==> config.mk <==
export PLATFORM = asap7
export DESIGN_NAME = vga_pixel_out_flat
export DESIGN_NICKNAME = d
export VERILOG_FILES = /design/src/rtl/vga_pixel_out_pkg.sv /design/src/rtl/vga_pixel_out_if.sv /design/src/rtl/vga_pixel_out_shift16x3.sv /design/src/rtl/vga_pixel_out.sv /design/src/flat_wrapper.sv
export SDC_FILE = /design/constraint.sdc
export NUM_CORES = 1
export LEC_CHECK = 0
export ABC_CLOCK_PERIOD_IN_PS = 490
export BUFFER_PORTS_ARGS = -buffer_cell BUFx2_ASAP7_75t_R
export CORE_ASPECT_RATIO = 0.6
export CORE_MARGIN = 1
export CORE_UTILIZATION = 50
export CORNER = TC
export CTS_CLUSTER_DIAMETER = 8
export CTS_CLUSTER_SIZE = 10
export DETAILED_ROUTE_END_ITERATION = 10
export PLACE_DENSITY = 0.75
export SLEW_MARGIN = 20
export SYNTH_ARGS = -nofsm -noshare
export SYNTH_HDL_FRONTEND = slang
export SYNTH_HIERARCHICAL = 1
export SYNTH_MINIMUM_KEEP_SIZE = 0
export SYNTH_SLANG_ARGS = --single-unit
==> constraint.sdc <==
# times in ps, capacitances in fF
create_clock -name clk_i -period 490 [get_ports clk_i]
set_input_delay 24.5 -clock clk_i [delete_from_list [all_inputs] [get_ports clk_i]]
set_output_delay 24.5 -clock clk_i [all_outputs]
set_load 0.5 [all_outputs]
==> src/rtl/vga_pixel_out_pkg.sv <==
// Purpose: shared VGA timing constants and types for the tile generator and pixel output stage.
// Latency: n/a (definitions only).
// Backpressure: n/a; the whole pipeline is free-running from the timing counters.
// Ports: none.
package vga_pixel_out_pkg;

  // Horizontal timing in 50 MHz clocks (two clocks per 25 MHz pixel).
  localparam logic [10:0] HTOTAL      = 11'd1600;
  localparam logic [10:0] HSYNC_CLKS  = 11'd192;
  localparam logic [10:0] HVIS_START  = 11'd224;
  localparam logic [10:0] HVIS_CLKS   = 11'd1280;

  // Vertical timing in lines.
  localparam logic [10:0] VTOTAL      = 11'd521;
  localparam logic [10:0] VSYNC_LINES = 11'd2;
  localparam logic [10:0] VVIS_START  = 11'd12;
  localparam logic [10:0] VVIS_LINES  = 11'd480;

  localparam int PIX_BITS  = 3;
  localparam int WORD_PIX  = 16;
  localparam int WORD_BITS = PIX_BITS * WORD_PIX;

  // Index 0 is the MSB; pixel 0 of a word sits in bits [0:2].
  typedef logic [0:10]          hcnt_t;
  typedef logic [0:9]           vcnt_t;
  typedef logic [0:WORD_BITS-1] word_t;
  typedef logic [0:PIX_BITS-1]  pix_t;

  // Half-open window test [start, start+len), all in 11-bit unsigned.
  function automatic logic in_window(input logic [10:0] val,
                                     input logic [10:0] start,
                                     input logic [10:0] len);
    return (val >= start) && (val < start + len);
  endfunction

endpackage

==> src/rtl/vga_pixel_out_if.sv <==
// Purpose: bundle of timing/pixel inputs and VGA pin outputs of the pixel output stage.
// Latency: n/a (wires only).
// Backpressure: none; master drives counters and pixel words every clock.
// Ports: hcnt, vcnt, pixels (master -> slave); vga_red/green/blue, vga_hsync, vga_vsync, frame_tick (slave -> master).
interface vga_pixel_out_if
  import vga_pixel_out_pkg::*;
();
  hcnt_t hcnt;
  vcnt_t vcnt;
  word_t pixels;
  logic  vga_red;
  logic  vga_green;
  logic  vga_blue;
  logic  vga_hsync;
  logic  vga_vsync;
  logic  frame_tick;

  modport master (
    output hcnt, vcnt, pixels,
    input  vga_red, vga_green, vga_blue, vga_hsync, vga_vsync, frame_tick
  );

  modport slave (
    input  hcnt, vcnt, pixels,
    output vga_red, vga_green, vga_blue, vga_hsync, vga_vsync, frame_tick
  );
endinterface

==> src/rtl/vga_pixel_out_shift16x3.sv <==
// Purpose: 48-bit load/shift register presenting one 3-bit pixel, each pixel held for two clocks.
// Latency: loaded word appears on pix_o the clock after load_i.
// Backpressure: none; load_i always wins over the shift.
// Ports: clk_i, rst_i (async, active high), load_i, din_i[0:47], pix_o[0:2].
module vga_shift16x3
  import vga_pixel_out_pkg::*;
(
  input  logic  clk_i,
  input  logic  rst_i,
  input  logic  load_i,
  input  word_t din_i,
  output pix_t  pix_o
);

  word_t shreg_q, shreg_d;
  logic  phase_q, phase_d;

  // phase=1 marks the second clock of the current pixel, so the shift happens then.
  always_comb begin
    shreg_d = shreg_q;
    phase_d = phase_q;
    if (load_i) begin
      shreg_d = din_i;
      phase_d = 1'b1;
    end else begin
      if (phase_q) begin
        shreg_d = shreg_q << PIX_BITS;
      end
      phase_d = ~phase_q;
    end
  end

  always_ff @(posedge clk_i or posedge rst_i) begin
    if (rst_i) begin
      shreg_q <= '0;
      phase_q <= 1'b0;
    end else begin
      shreg_q <= shreg_d;
      phase_q <= phase_d;
    end
  end

  assign pix_o = shreg_q[0:PIX_BITS-1];

endmodule

==> src/rtl/vga_pixel_out.sv <==
// Purpose: serialize 16-pixel words to VGA RGB with blanking, registered syncs and a frame tick.
// Latency: 1 clock from hcnt/vcnt/pixels to every output (RGB and syncs share one register stage).
// Backpressure: none; a word is captured only on 32-clock visible boundaries, otherwise pixels is ignored.
// Ports: clk_i, rst_i (async, active high), bus (slave modport of vga_pixel_out_if).
module vga_pixel_out
  import vga_pixel_out_pkg::*;
(
  input  logic            clk_i,
  input  logic            rst_i,
  vga_pixel_out_if.slave  bus
);

  logic h_vis, v_vis, vis, load;
  pix_t shift_pix, pix_sel;

  pix_t rgb_q, rgb_d;
  logic hsync_q, hsync_d;
  logic vsync_q, vsync_d;
  logic tick_q, tick_d;

  assign h_vis = in_window(bus.hcnt, HVIS_START, HVIS_CLKS);
  assign v_vis = in_window({1'b0, bus.vcnt}, VVIS_START, VVIS_LINES);
  assign vis   = h_vis & v_vis;

  // Word boundary every 32 clocks into the visible span; the h_vis guard
  // masks the wrapped result of the subtraction left of HVIS_START.
  assign load = h_vis && (((bus.hcnt - HVIS_START) & 11'd31) == 11'd0);

  vga_shift16x3 u_shift (
    .clk_i  (clk_i),
    .rst_i  (rst_i),
    .load_i (load),
    .din_i  (bus.pixels),
    .pix_o  (shift_pix)
  );

  // On the load clock the register still holds the old word, so bypass it.
  assign pix_sel = load ? bus.pixels[0:PIX_BITS-1] : shift_pix;

  always_comb begin
    rgb_d   = vis ? pix_sel : '0;
    hsync_d = !(bus.hcnt < HSYNC_CLKS);
    vsync_d = !({1'b0, bus.vcnt} < VSYNC_LINES);
    tick_d  = (bus.hcnt == HVIS_START) &&
              ({1'b0, bus.vcnt} == VVIS_START + VVIS_LINES);
  end

  always_ff @(posedge clk_i or posedge rst_i) begin
    if (rst_i) begin
      rgb_q   <= '0;
      hsync_q <= 1'b1;
      vsync_q <= 1'b1;
      tick_q  <= 1'b0;
    end else begin
      rgb_q   <= rgb_d;
      hsync_q <= hsync_d;
      vsync_q <= vsync_d;
      tick_q  <= tick_d;
    end
  end

  assign bus.vga_red    = rgb_q[0];
  assign bus.vga_green  = rgb_q[1];
  assign bus.vga_blue   = rgb_q[2];
  assign bus.vga_hsync  = hsync_q;
  assign bus.vga_vsync  = vsync_q;
  assign bus.frame_tick = tick_q;

endmodule
==> src/flat_wrapper.sv <==
// flat-port wrapper written by rule: the top's interface ports become plain ports
module vga_pixel_out_flat import vga_pixel_out_pkg::*;
  (clk_i, rst_i, bus_hcnt, bus_vcnt, bus_pixels, bus_vga_red, bus_vga_green, bus_vga_blue, bus_vga_hsync, bus_vga_vsync, bus_frame_tick);
  vga_pixel_out_if bus_i ();
  input  logic clk_i;
  input  logic rst_i;
  input wire logic [$bits(bus_i.hcnt)-1:0] bus_hcnt;
  input wire logic [$bits(bus_i.vcnt)-1:0] bus_vcnt;
  input wire logic [$bits(bus_i.pixels)-1:0] bus_pixels;
  output wire logic [$bits(bus_i.vga_red)-1:0] bus_vga_red;
  output wire logic [$bits(bus_i.vga_green)-1:0] bus_vga_green;
  output wire logic [$bits(bus_i.vga_blue)-1:0] bus_vga_blue;
  output wire logic [$bits(bus_i.vga_hsync)-1:0] bus_vga_hsync;
  output wire logic [$bits(bus_i.vga_vsync)-1:0] bus_vga_vsync;
  output wire logic [$bits(bus_i.frame_tick)-1:0] bus_frame_tick;
  assign bus_i.hcnt = bus_hcnt;
  assign bus_i.vcnt = bus_vcnt;
  assign bus_i.pixels = bus_pixels;
  assign bus_vga_red = bus_i.vga_red;
  assign bus_vga_green = bus_i.vga_green;
  assign bus_vga_blue = bus_i.vga_blue;
  assign bus_vga_hsync = bus_i.vga_hsync;
  assign bus_vga_vsync = bus_i.vga_vsync;
  assign bus_frame_tick = bus_i.frame_tick;
  vga_pixel_out u_core (.clk_i(clk_i), .rst_i(rst_i), .bus(bus_i));
endmodule
==> impl_results.md, run 1 <==
* Run status: finished clean
* Slowest cell delay on critical path at 66 ps
* Final #Nets at 606
* Pre-CTS setup slack at 194 ps
* Longest Clk Path Bufs at 2
* Flop pwr share at 46.8%
* DR iter-0 viols at 103
* Final hold vios at 0
* CP max-delay cell: DFFASRHQNx1
* Post-DP HPWL at 570 um
* # setup viols final at 0
* Crit path buffers/inverters at 1
* Drt drc at 0
* M2 WL at 301 um
* Cts repair resizes at 0
* WL per Instance at 1.51 um
* Hold-fix buffers at CTS at 101
* Tmin final at 243 ps
* Die Y at 9.16 um
* NetSw at 165 uW
* Starting Density at 51.2%
* Die area at 128 um2
* Diodes inserted at 0
* M3 wire length at 425 um
* I/O Buffers at 76
* GRT Total Usage at 8.64%
* Cell Chain, Critical Path: BUFx3 -> NAND2x1 -> OA211x2 -> AO21x1
* I/O pin cnt at 77
* Largest fanout on the critical path at 49
* Internal power at 356 uW
* CP Launch Type: register
* Vias in the first global route at 3563
* RSZ-0062 raised after global routing: false
* Final Wtd Congestion at 0.573
* Vias at 3642
* Worst Path Arrival at 285 ps
* Htree depth at 2
* Largest net degree at the start of global routing at 50
* Rows at 26
* Syn. warnings at 34
* Num CTS Buffers at 5
* DP Cell Count at 477
* Final worst setup slack at 247 ps
* Seq/Total Area, Yosys at 48.8%
* Pwr Density at 8920 nW/um2
* Final Core Density at 70.1%
* Switch share at 31.6%
* Area grow syn2layout at 37.0%
* Cell Area, Synth at 42.7 um2
* Flops & latches, synth at 55
* CTS tree: built
* Die Width at 13.9 um
* HP Class: primary input to register
* Max Clk Rate at 4120 MHz
* Overflow left after global routing at 0
* Setup Fix Bufs, Post-CTS at 0
* Routed M4 length at 104 um
* Placed inst area at 50.2 um2
* CP Class: register to register
* Setup TNS at 0 ps
* Via density at 6.19
* Worst slew margin at 28.9%
* Peak supply drop at 2390 uV
* Fin cells at 588
* Max Slew Vio Count at 0
* First-pass GRT wire length at 1.45 mm
* Pre-Repair DR Iteration Count at 4
* Core Area at 83.4 um2
* Tcrit/Tclk final at 49.6%
* CP required at 532 ps
* DRT Wirelength at 888 um
* Clock Sinks at 55
* Layout Cell Area excl Fill at 58.5 um2
* Share of layout cells above drive strength 1 at 46.1%
* Routed Antenna Nets at 0
* Clock network power share at 12.9%
* Netlist cell types at 25
* Syn Inst Count at 316
* Worst slew pin tran at 228 ps
* P_leak at 0.0397 uW
* Critical Path End Type: register
* Clock root buffer: BUFx4
* CTS clk-pin slew, worst paths at 31 ps
* Clock Latency Late Sink at 60 ps
* Cell family with most CP delay: flip-flops
* Worst Skew at 4.73 ps
* R2R Setup Slk at 247 ps
* Combinational fraction of design power at 40.3%
* Post-Syn Area per Cell at 0.135 um2
* Max Cap Viol at 0
## cell usage in the layout (no fill, tap or decap), types with 3 or more instances in the layout
cell type / n
OA211x2: 45
AO21x1: 52
TIEHIx1: 55
BUFx4: 5
AND3x2: 3
BUFx3: 3
OR4x1: 4
BUFx2: 180
INVx1: 60
AND2x2: 4
NAND2x1: 46
AND3x1: 6
DFFASRHQNx1: 55
## cell usage after synthesis (all sizes together)
| cell | instances | area [um2] |
|---|---|---|
| AOI21 | 1 | 0.117 |
| OR4 | 4 | 0.408 |
| OR5 | 2 | 0.233 |
| OR2 | 2 | 0.175 |
| NAND2 | 46 | 4.02 |
| OR3 | 2 | 0.175 |
| OAI21 | 1 | 0.117 |
| AND2 | 4 | 0.350 |
| BUF | 23 | 2.17 |
| INV | 62 | 2.73 |
| NOR2 | 2 | 0.175 |
| AO21 | 52 | 4.55 |
| AND5 | 2 | 0.233 |
| TIEHI | 2 | 0.0875 |
| AND4 | 2 | 0.219 |
| AND3 | 9 | 0.831 |
| OA211 | 45 | 5.25 |
| DFFASRHQN | 55 | 20.8 |
## area by class of cell
class / instances / area, um2
Tie cell: 55 / 2.41
Timing Repair Buffer: 182 / 13.3
Multi-Input combinational cell: 174 / 16.9
Clock buffer: 6 / 0.583
Inverter: 62 / 2.74
Clock inverter: 2 / 0.204
Tap cell: 52 / 1.52
Sequential cell: 55 / 20.8
Fill cell: 458 / 24.9
## layer usage
| metal | part of all wire [%] | GRT usage [%] |
|---|---|---|
| M2 | 34 | 17.8 |
| M7 | 0 | 0 |
| M6 | 0 | 0 |
| M5 | 6.4 | 3.96 |
| M4 | 12 | 3.12 |
| M3 | 48 | 17.4 |
## sequential cells by signal, indices dropped and copies added, names as in the netlist
name	count
u_core/rgb_q	3
u_core/u_shift/shreg_q	48
u_core/bus.vga_hsync	1
u_core/u_shift/phase_q	1
u_core/bus.frame_tick	1
u_core/bus.vga_vsync	1
## power groups by stage
stage	combinational, uW	sequential, uW	clock (uW)
floorplan	180	244	0
global placement	191	248	0
detailed placement	194	248	0
CTS	209	244	67.9
global route	220	247	70.9
finish	210	244	67.1
## cells by family after synthesis
group | after synthesis | synth area share [%]
AO/OA/AOI/OAI | 99 | 23.5
other | 2 | 0.205
flip-flops | 55 | 48.8
buffers and inverters | 85 | 11.5
AND/OR/NAND/NOR | 75 | 16.0
## through the flow
stage / power (uW) / hold WS [ps]
finish: 521 / 2.27
global route: 537 / 0.660
CTS: 520 / -1.67
detailed placement: 442 / 40.6
global placement: 439 / 39.6
floorplan: 424 / 17.3
## worst paths after layout
path	start	endpoint	depth (start not counted)
max in group asynchronous	rst_i	u_core/u_shift/shreg_q[28]	3
worst max-delay path	u_core/u_shift/phase_q	u_core/u_shift/shreg_q[47]	4
worst min register to register	u_core/u_shift/shreg_q[1]	u_core/u_shift/shreg_q[1]	3
worst min-delay path	bus_hcnt[5]	u_core/bus.frame_tick	3
min in group asynchronous	rst_i	u_core/rgb_q[2]	4
worst max register to register	u_core/u_shift/phase_q	u_core/u_shift/shreg_q[47]	4
## tightest hold or removal path: cells and delay by family
family	cells	cell delay (ps)
AND/OR/NAND/NOR	2	40
buffers and inverters	1	16
Note: power is estimated with default switching activity, not from simulation.
==> run 2: changes to the inputs <==
--- a/config.mk
+++ b/config.mk
@@ -5,7 +5,7 @@
 export SDC_FILE = /design/constraint.sdc
 export NUM_CORES = 1
 export LEC_CHECK = 0
-export ABC_CLOCK_PERIOD_IN_PS = 490
+export ABC_CLOCK_PERIOD_IN_PS = 250
 export BUFFER_PORTS_ARGS = -buffer_cell BUFx2_ASAP7_75t_R
 export CORE_ASPECT_RATIO = 0.6
 export CORE_MARGIN = 1
==> constraint.sdc (replaced) <==
# times in ps, capacitances in fF
create_clock -name clk_i -period 250 [get_ports clk_i]
set_input_delay 12.5 -clock clk_i [delete_from_list [all_inputs] [get_ports clk_i]]
set_output_delay 12.5 -clock clk_i [all_outputs]
set_load 0.5 [all_outputs]
==> run 2 against run 1 <==
Compared with the run above:
- worst setup slack got worse by 230 ps
- die area unchanged
- sequential cell count unchanged
- register-to-register slack got worse by 230 ps
- via count increased by 6.3%
- sequential power increased by 97%
- non-clock buffer count increased by 55
- worst hold slack got worse by 0.28 ps
- clock-buffer cell count decreased by 1
- critical path depth increased by 1
- maximum frequency increased by 5.8%
- critical path type unchanged
- critical endpoint is now u_core/u_shift/shreg_q[41]
- largest cell class unchanged
==> impl_results.md, run 2 (synthesis results as in run 1) <==
* Max Slew Vio Count at 0 (unchanged)
* GRT Total Usage at 9.03% (+0.39 points)
* Tmin final at 230 ps (-13.2 ps)
* Most common cell after layout, fill and taps aside: BUFx2
* Worst slew pin tran at 88.7 ps (-139 ps)
* CP Capture Point: u_core/u_shift/shreg_q[41]
* HP Class: primary input to register
* Cell Chain, Critical Path: BUFx6f -> NAND2x1 -> OA211x2 -> AO21x1 -> BUFx2
* Final Wtd Congestion at 0.565 (-1.5%)
* Overflow left after global routing at 0 (unchanged)
* Worst slew margin at 72.3% (+43 points)
* I/O Buffers at 76 (unchanged)
* Area grow syn2layout at 47.2%
* First-pass GRT wire length at 1.52 mm (+4.8%)
* Tcrit/Tclk final at 91.8% (+42 points)
* Max reg flops at 48 (unchanged)
* Vias at 3873 (+6.3%)
* Share of layout cells above drive strength 1 at 51.1% (+5.0 points)
* Longest Clk Path Bufs at 2 (unchanged)
* R2R Setup Slk at 20 ps (-227 ps)
* Starting Density at 51.2% (unchanged)
* Fillers at 430 (-6.1%)
* I/O pin cnt at 77 (unchanged)
* Die area at 128 um2 (unchanged)
* CP Class: register to register
* Vias in the first global route at 3685 (+3.4%)
* Largest net degree at the start of global routing at 50 (unchanged)
* Largest fanout on the critical path at 49 (unchanged)
* Pre-Repair DR Iteration Count at 4 (unchanged)
* CTS tree: built
* Critical Path End Type: register
* Worst flop-to-flop path startpoint: u_core/u_shift/phase_q
* Pwr Density at 18000 nW/um2 (+100%)
* # setup viols final at 0 (unchanged)
* Die Width at 13.9 um (unchanged)
* Crit path buffers/inverters at 2 (+1)
* DRT Wirelength at 947 um (+6.6%)
* Run status: finished clean
* CTS clk-pin slew, worst paths at 32 ps (about the same)
* CP required at 295 ps (-237 ps)
* DR iter-0 viols at 119 (+16%)
* Final #Nets at 661 (+9.1%)
* Setup TNS at 0 ps (unchanged)
* Most frequent cells in the layout: 231 x BUFx2, 60 x INVx1, 55 x DFFASRHQNx1, 55 x TIEHIx1, 52 x AO21x1
* Worst Skew at 4.44 ps (-0.283 ps)
* Top Registers: u_core/u_shift/shreg_q (48), u_core/rgb_q (3)
* Max Clk Rate at 4360 MHz (+5.8%)
* Cell family with most CP delay: flip-flops
* Sequential Area at 20.8 um2 (unchanged)
* R2R depth at 5 (+1)
* RSZ-0062 raised after global routing: false
* Clock root buffer: BUFx4
* Routed Antenna Nets at 0 (unchanged)
* Drt drc at 0 (unchanged)
* Via density at 6.02 (-2.8%)
* Diodes inserted at 0 (unchanged)
* Num CTS Buffers at 5 (unchanged)
* Largest Register: u_core/u_shift/shreg_q
* Final hold vios at 0 (unchanged)
* Crit path depth at 5 (+1)
* Critical Path Start: u_core/u_shift/phase_q
* Die Y at 9.16 um (unchanged)
* Post-route total power at 1130 uW (+120%)
* Area taken by multi-input logic gates at 16.9 um2 (unchanged)
* Slowest cell delay on critical path at 73 ps (+7 ps)
* CP Launch Type: register
* Rows at 26 (unchanged)
* Max Cap Viol at 0 (unchanged)
* Post-DP HPWL at 607 um (+6.5%)
* WL per Instance at 1.47 um (-2.5%)
* Worst Path Arrival at 275 ps (-10 ps)
* Htree depth at 2 (unchanged)
* Clock Sinks at 55 (unchanged)
* Setup Fix Bufs, Post-CTS at 0 (unchanged)
* P_leak at 0.0453 uW (+14%)
* Core Area at 83.4 um2 (unchanged)
* Clock Latency Late Sink at 61 ps (about the same)
* Peak supply drop at 4960 uV (+110%)
* Reg-to-reg endpoint: u_core/u_shift/shreg_q[41]
* CP max-delay cell: DFFASRHQNx1
-- run 2: cell count changes in the layout (fill, tap and decap cells not counted) --
| cell | previous run | this run |
|---|---|---|
| BUFx2 | 180 | 231 |
| BUFx6f | 0 | 5 |
| INVx4 | 1 | 2 |
| BUFx3 | 3 | 1 |
-- run 2: report_power, final --
part           switching, uW  internal [uW]  total, uW
registers               76.4            403        480
clock network           91.3           43.6        135
logic                    187            327        514
total                    354            774       1130
-- run 2: worst min path at each step --
| stage | start | endpoint | cells past startpoint |
|---|---|---|---|
| after floorplan | rst_i | u_core/bus.frame_tick | 1 |
| after global placement | rst_i | u_core/rgb_q[2] | 2 |
| after detailed placement | rst_i | u_core/rgb_q[2] | 2 |
| after CTS | bus_pixels[29] | u_core/u_shift/shreg_q[29] | 2 |
| after global routing | bus_pixels[46] | u_core/rgb_q[1] | 4 |
| final | bus_pixels[46] | u_core/rgb_q[1] | 4 |
-- run 2: layer usage --
metal	routed length [um]	share of wire, %	vias up	GRT usage, %
M1	-	-	1532	-
M2	323	34	2044	19.2
M3	462	49	237	17.9
M4	107	11	60	3.05
M5	54	5.7	0	4.19
M6	0	0	0	0
M7	0	0	-	0
-- run 2: timing repair --
| action | 4_1_cts | 5_1_grt |
|---|---|---|
| endpoints found under the hold margin | 78 | 21 |
| hold buffers | 103 | 52 |
| gates resized for setup | 0 | 0 |
| setup endpoints to repair | 0 | 0 |
-- run 2: metrics by stage --
stage / setup slack (ps) / std cells / cell area (um2) / utilization, % / hold slack (ps)
after floorplan: 16.1 / 369 / 45.0 / - / 5.27
after global placement: 6.99 / 480 / 50.7 / 60.8 / 27.6
after detailed placement: 0.498 / 480 / 50.7 / 60.8 / 28.1
after CTS: 25.5 / 591 / 59.0 / 70.8 / -34.3
after global routing: 19.7 / 643 / 62.8 / 75.3 / 0.199
final: 20.4 / 643 / 62.8 / 75.3 / 1.99
-- run 2: layout make-up --
cell class                      instances  share of cell area (%)
Tie cell                               55                    3.83
Clock inverter                          3                   0.464
Sequential cell                        55                    33.2
Clock buffer                            5                   0.812
Timing Repair Buffer                  237                    28.1
Inverter                               62                    4.36
Multi-Input combinational cell        174                    26.8
Tap cell                               52                    2.41
-- run 2: worst reg2reg max path, stage delays in order, from the launching register on --
cell and delay [ps]:
DFFASRHQNx1 73, BUFx6f 44, NAND2x1 36, OA211x2 29
AO21x1 16, BUFx2 18
==> run 3: changes to the inputs <==
--- a/config.mk
+++ b/config.mk
@@ -5,7 +5,7 @@
 export SDC_FILE = /design/constraint.sdc
 export NUM_CORES = 1
 export LEC_CHECK = 0
-export ABC_CLOCK_PERIOD_IN_PS = 250
+export ABC_CLOCK_PERIOD_IN_PS = 240
 export BUFFER_PORTS_ARGS = -buffer_cell BUFx2_ASAP7_75t_R
 export CORE_ASPECT_RATIO = 0.6
 export CORE_MARGIN = 1
==> constraint.sdc (replaced) <==
# times in ps, capacitances in fF
create_clock -name clk_i -period 240 [get_ports clk_i]
set_input_delay 12 -clock clk_i [delete_from_list [all_inputs] [get_ports clk_i]]
set_output_delay 12 -clock clk_i [all_outputs]
set_load 0.5 [all_outputs]
==> run 3 against run 2 <==
Compared with the run above:
- worst hold slack worse by 0.20 ps
- maximum frequency about the same
- combinational power up 5.4%
- cell area up 0.77%
- routed wire length up 4.5%
- sequential share of layout area down 0.25 points
- final cell count up 0.78%
- via count up 1.1%
- critical path depth unchanged
- total power up 5.0%
- critical endpoint is now u_core/u_shift/shreg_q[33]
==> impl_results.md, run 3 (synthesis results as in run 1) <==
* Run status: finished clean
* Min Hold Slack at 1.79 ps (-0.196 ps)
* Pwr Density at 18700 nW/um2 (+4.2%)
* Htree depth at 2 (unchanged)
* CTS clk-pin slew, worst paths at 33 ps (about the same)
* Max reg flops at 48 (unchanged)
* WL per Instance at 1.53 um (+3.7%)
* Clock Sinks at 55 (unchanged)
* Pre-Repair DR Iteration Count at 3 (-1)
* Max Cap Viol at 0 (unchanged)
* RSZ-0062 raised after global routing: false
* Most common cell after layout, fill and taps aside: BUFx2
* Max Slew Vio Count at 0 (unchanged)
* Final hold vios at 0 (unchanged)
* Final Wtd Congestion at 0.563 (-0.23%)
* R2R Setup Slk at 10 ps (-10 ps)
* Final worst setup slack at 10.2 ps (-10.2 ps)
* Largest net degree at the start of global routing at 48 (-4.0%)
* HP Class: primary input to register
* Hold-fix buffers at CTS at 103 (unchanged)
* Cts repair resizes at 0 (unchanged)
* Post-route total power at 1180 uW (+5.0%)
* CP max-delay cell: DFFASRHQNx1
* M2 WL at 325 um (+0.62%)
* Worst slew pin tran at 84.2 ps (-4.53 ps)
* Pre-CTS setup slack at 1.09 ps (+0.595 ps)
* Vias in the first global route at 3615 (-1.9%)
* Most frequent cells in the layout: 232 x BUFx2, 60 x INVx1, 55 x DFFASRHQNx1, 55 x TIEHIx1, 52 x AO21x1
* Via density at 6.04 (+0.30%)
* Core Area at 83.4 um2 (unchanged)
* GRT Total Usage at 9.21% (+0.18 points)
* Fillers at 428 (-0.47%)
* Area taken by multi-input logic gates at 16.9 um2 (unchanged)
* Post-DP HPWL at 638 um (+5.0%)
* Diodes inserted at 0 (unchanged)
* Clock Latency Late Sink at 62 ps (about the same)
* Die Width at 13.9 um (unchanged)
* Longest Clk Path Bufs at 2 (unchanged)
* Num CTS Buffers at 5 (unchanged)
* CP required at 286 ps (-9 ps)
* Starting Density at 51.2% (unchanged)
* Die Y at 9.16 um (unchanged)
* Cell Chain, Critical Path: BUFx6f -> NAND2x1 -> OA211x2 -> AO21x1 -> BUFx2
* Routed M4 length at 111 um (+3.7%)
* Sequential Area at 20.8 um2 (unchanged)
* P_leak at 0.0463 uW (+2.3%)
* Peak supply drop at 5720 uV (+15%)
* CP Capture Point: u_core/u_shift/shreg_q[33]
* Final Core Density at 75.9% (+0.58 points)
* Min-delay src: bus_pixels[26]
* Top layer in use: M5
* CP Launch Type: register
* Max Clk Rate at 4350 MHz (about the same)
* Setup TNS at 0 ps (unchanged)
* Critical Path End Type: register
* Slowest cell delay on critical path at 74 ps (about the same)
* Clock root buffer: BUFx4
* Overflow left after global routing at 0 (unchanged)
* DRT Wirelength at 990 um (+4.5%)
* CP Class: register to register
* M3 wire length at 502 um (+8.7%)
* Final #Nets at 666 (+0.76%)
* Area grow syn2layout at 48.3%
* Drt drc at 0 (unchanged)
* Critical Path Start: u_core/u_shift/phase_q
* # setup viols final at 0 (unchanged)
* Tcrit/Tclk final at 95.8% (+3.9 points)
* R2R depth at 5 (unchanged)
* DR iter-0 viols at 139 (+17%)
* Largest fanout on the critical path at 47 (-4.1%)
* Die area at 128 um2 (unchanged)
* Worst flop-to-flop path startpoint: u_core/u_shift/phase_q
* I/O pin cnt at 77 (unchanged)
* Top Registers: u_core/u_shift/shreg_q (48), u_core/rgb_q (3)
* Worst Path Arrival at 276 ps (about the same)
* Reg-to-reg endpoint: u_core/u_shift/shreg_q[33]
* Worst Skew at 4.57 ps (+0.132 ps)
* Largest Register: u_core/u_shift/shreg_q
* Setup Fix Bufs, Post-CTS at 0 (unchanged)
* Routed Antenna Nets at 0 (unchanged)
* Tmin final at 230 ps (+0.204 ps)
* Rows at 26 (unchanged)
* First-pass GRT wire length at 1.53 mm (+0.79%)
* I/O Buffers at 76 (unchanged)
* Share of layout cells above drive strength 1 at 51.5% (+0.41 points)
* Vias at 3915 (+1.1%)
* Worst slew margin at 73.7% (+1.4 points)
* CTS tree: built
## run 3: cell types whose count changed in the layout (fill, tap and decap cells not counted), sizes merged
cell / change
BUF: +5
## run 3: layout make-up
cell class / count / share of cell area (%)
Clock buffer: 5 / 0.806
Clock inverter: 3 / 0.461
Inverter: 62 / 4.33
Multi-Input combinational cell: 174 / 26.6
Sequential cell: 55 / 32.9
Tap cell: 52 / 2.40
Tie cell: 55 / 3.80
Timing Repair Buffer: 242 / 28.7
## run 3: power by group
part,internal [uW],switching [uW]
clock,45.8,96.4
sequential,420,80.9
combinational,343,198
total,809,376
## run 3: worst min-delay path by stage
| stage | to | slack (ps) | cells past startpoint |
|---|---|---|---|
| floorplan | u_core/bus.frame_tick | 5 | 1 |
| global placement | u_core/rgb_q[2] | 27 | 2 |
| detailed placement | u_core/rgb_q[2] | 27 | 2 |
| CTS | u_core/u_shift/shreg_q[4] | -34 | 2 |
| global route | u_core/u_shift/shreg_q[27] | -0.08 | 4 |
| finish | u_core/u_shift/shreg_q[26] | 2 | 4 |
## run 3: per-layer routing
layer / vias up / GRT usage, %
M1: 1542 / -
M2: 2044 / 19.5
M3: 267 / 18.4
M4: 62 / 3.15
M5: 0 / 4.02
M6: 0 / 0
M7: - / 0
## run 3: through the flow
stage                     cells  area (um2)
after detailed placement    484        51.1
after global placement      484        51.1
after global routing        648        63.3
after CTS                   595        59.4
final                       648        63.3
after floorplan             369        45.0
## run 3: critical path, delay by kind of cell, from the launching register on
family          cells  cell delay [ps]
flops               1               74
buf+inv             2               59
compound gates      2               45
simple gates        1               25
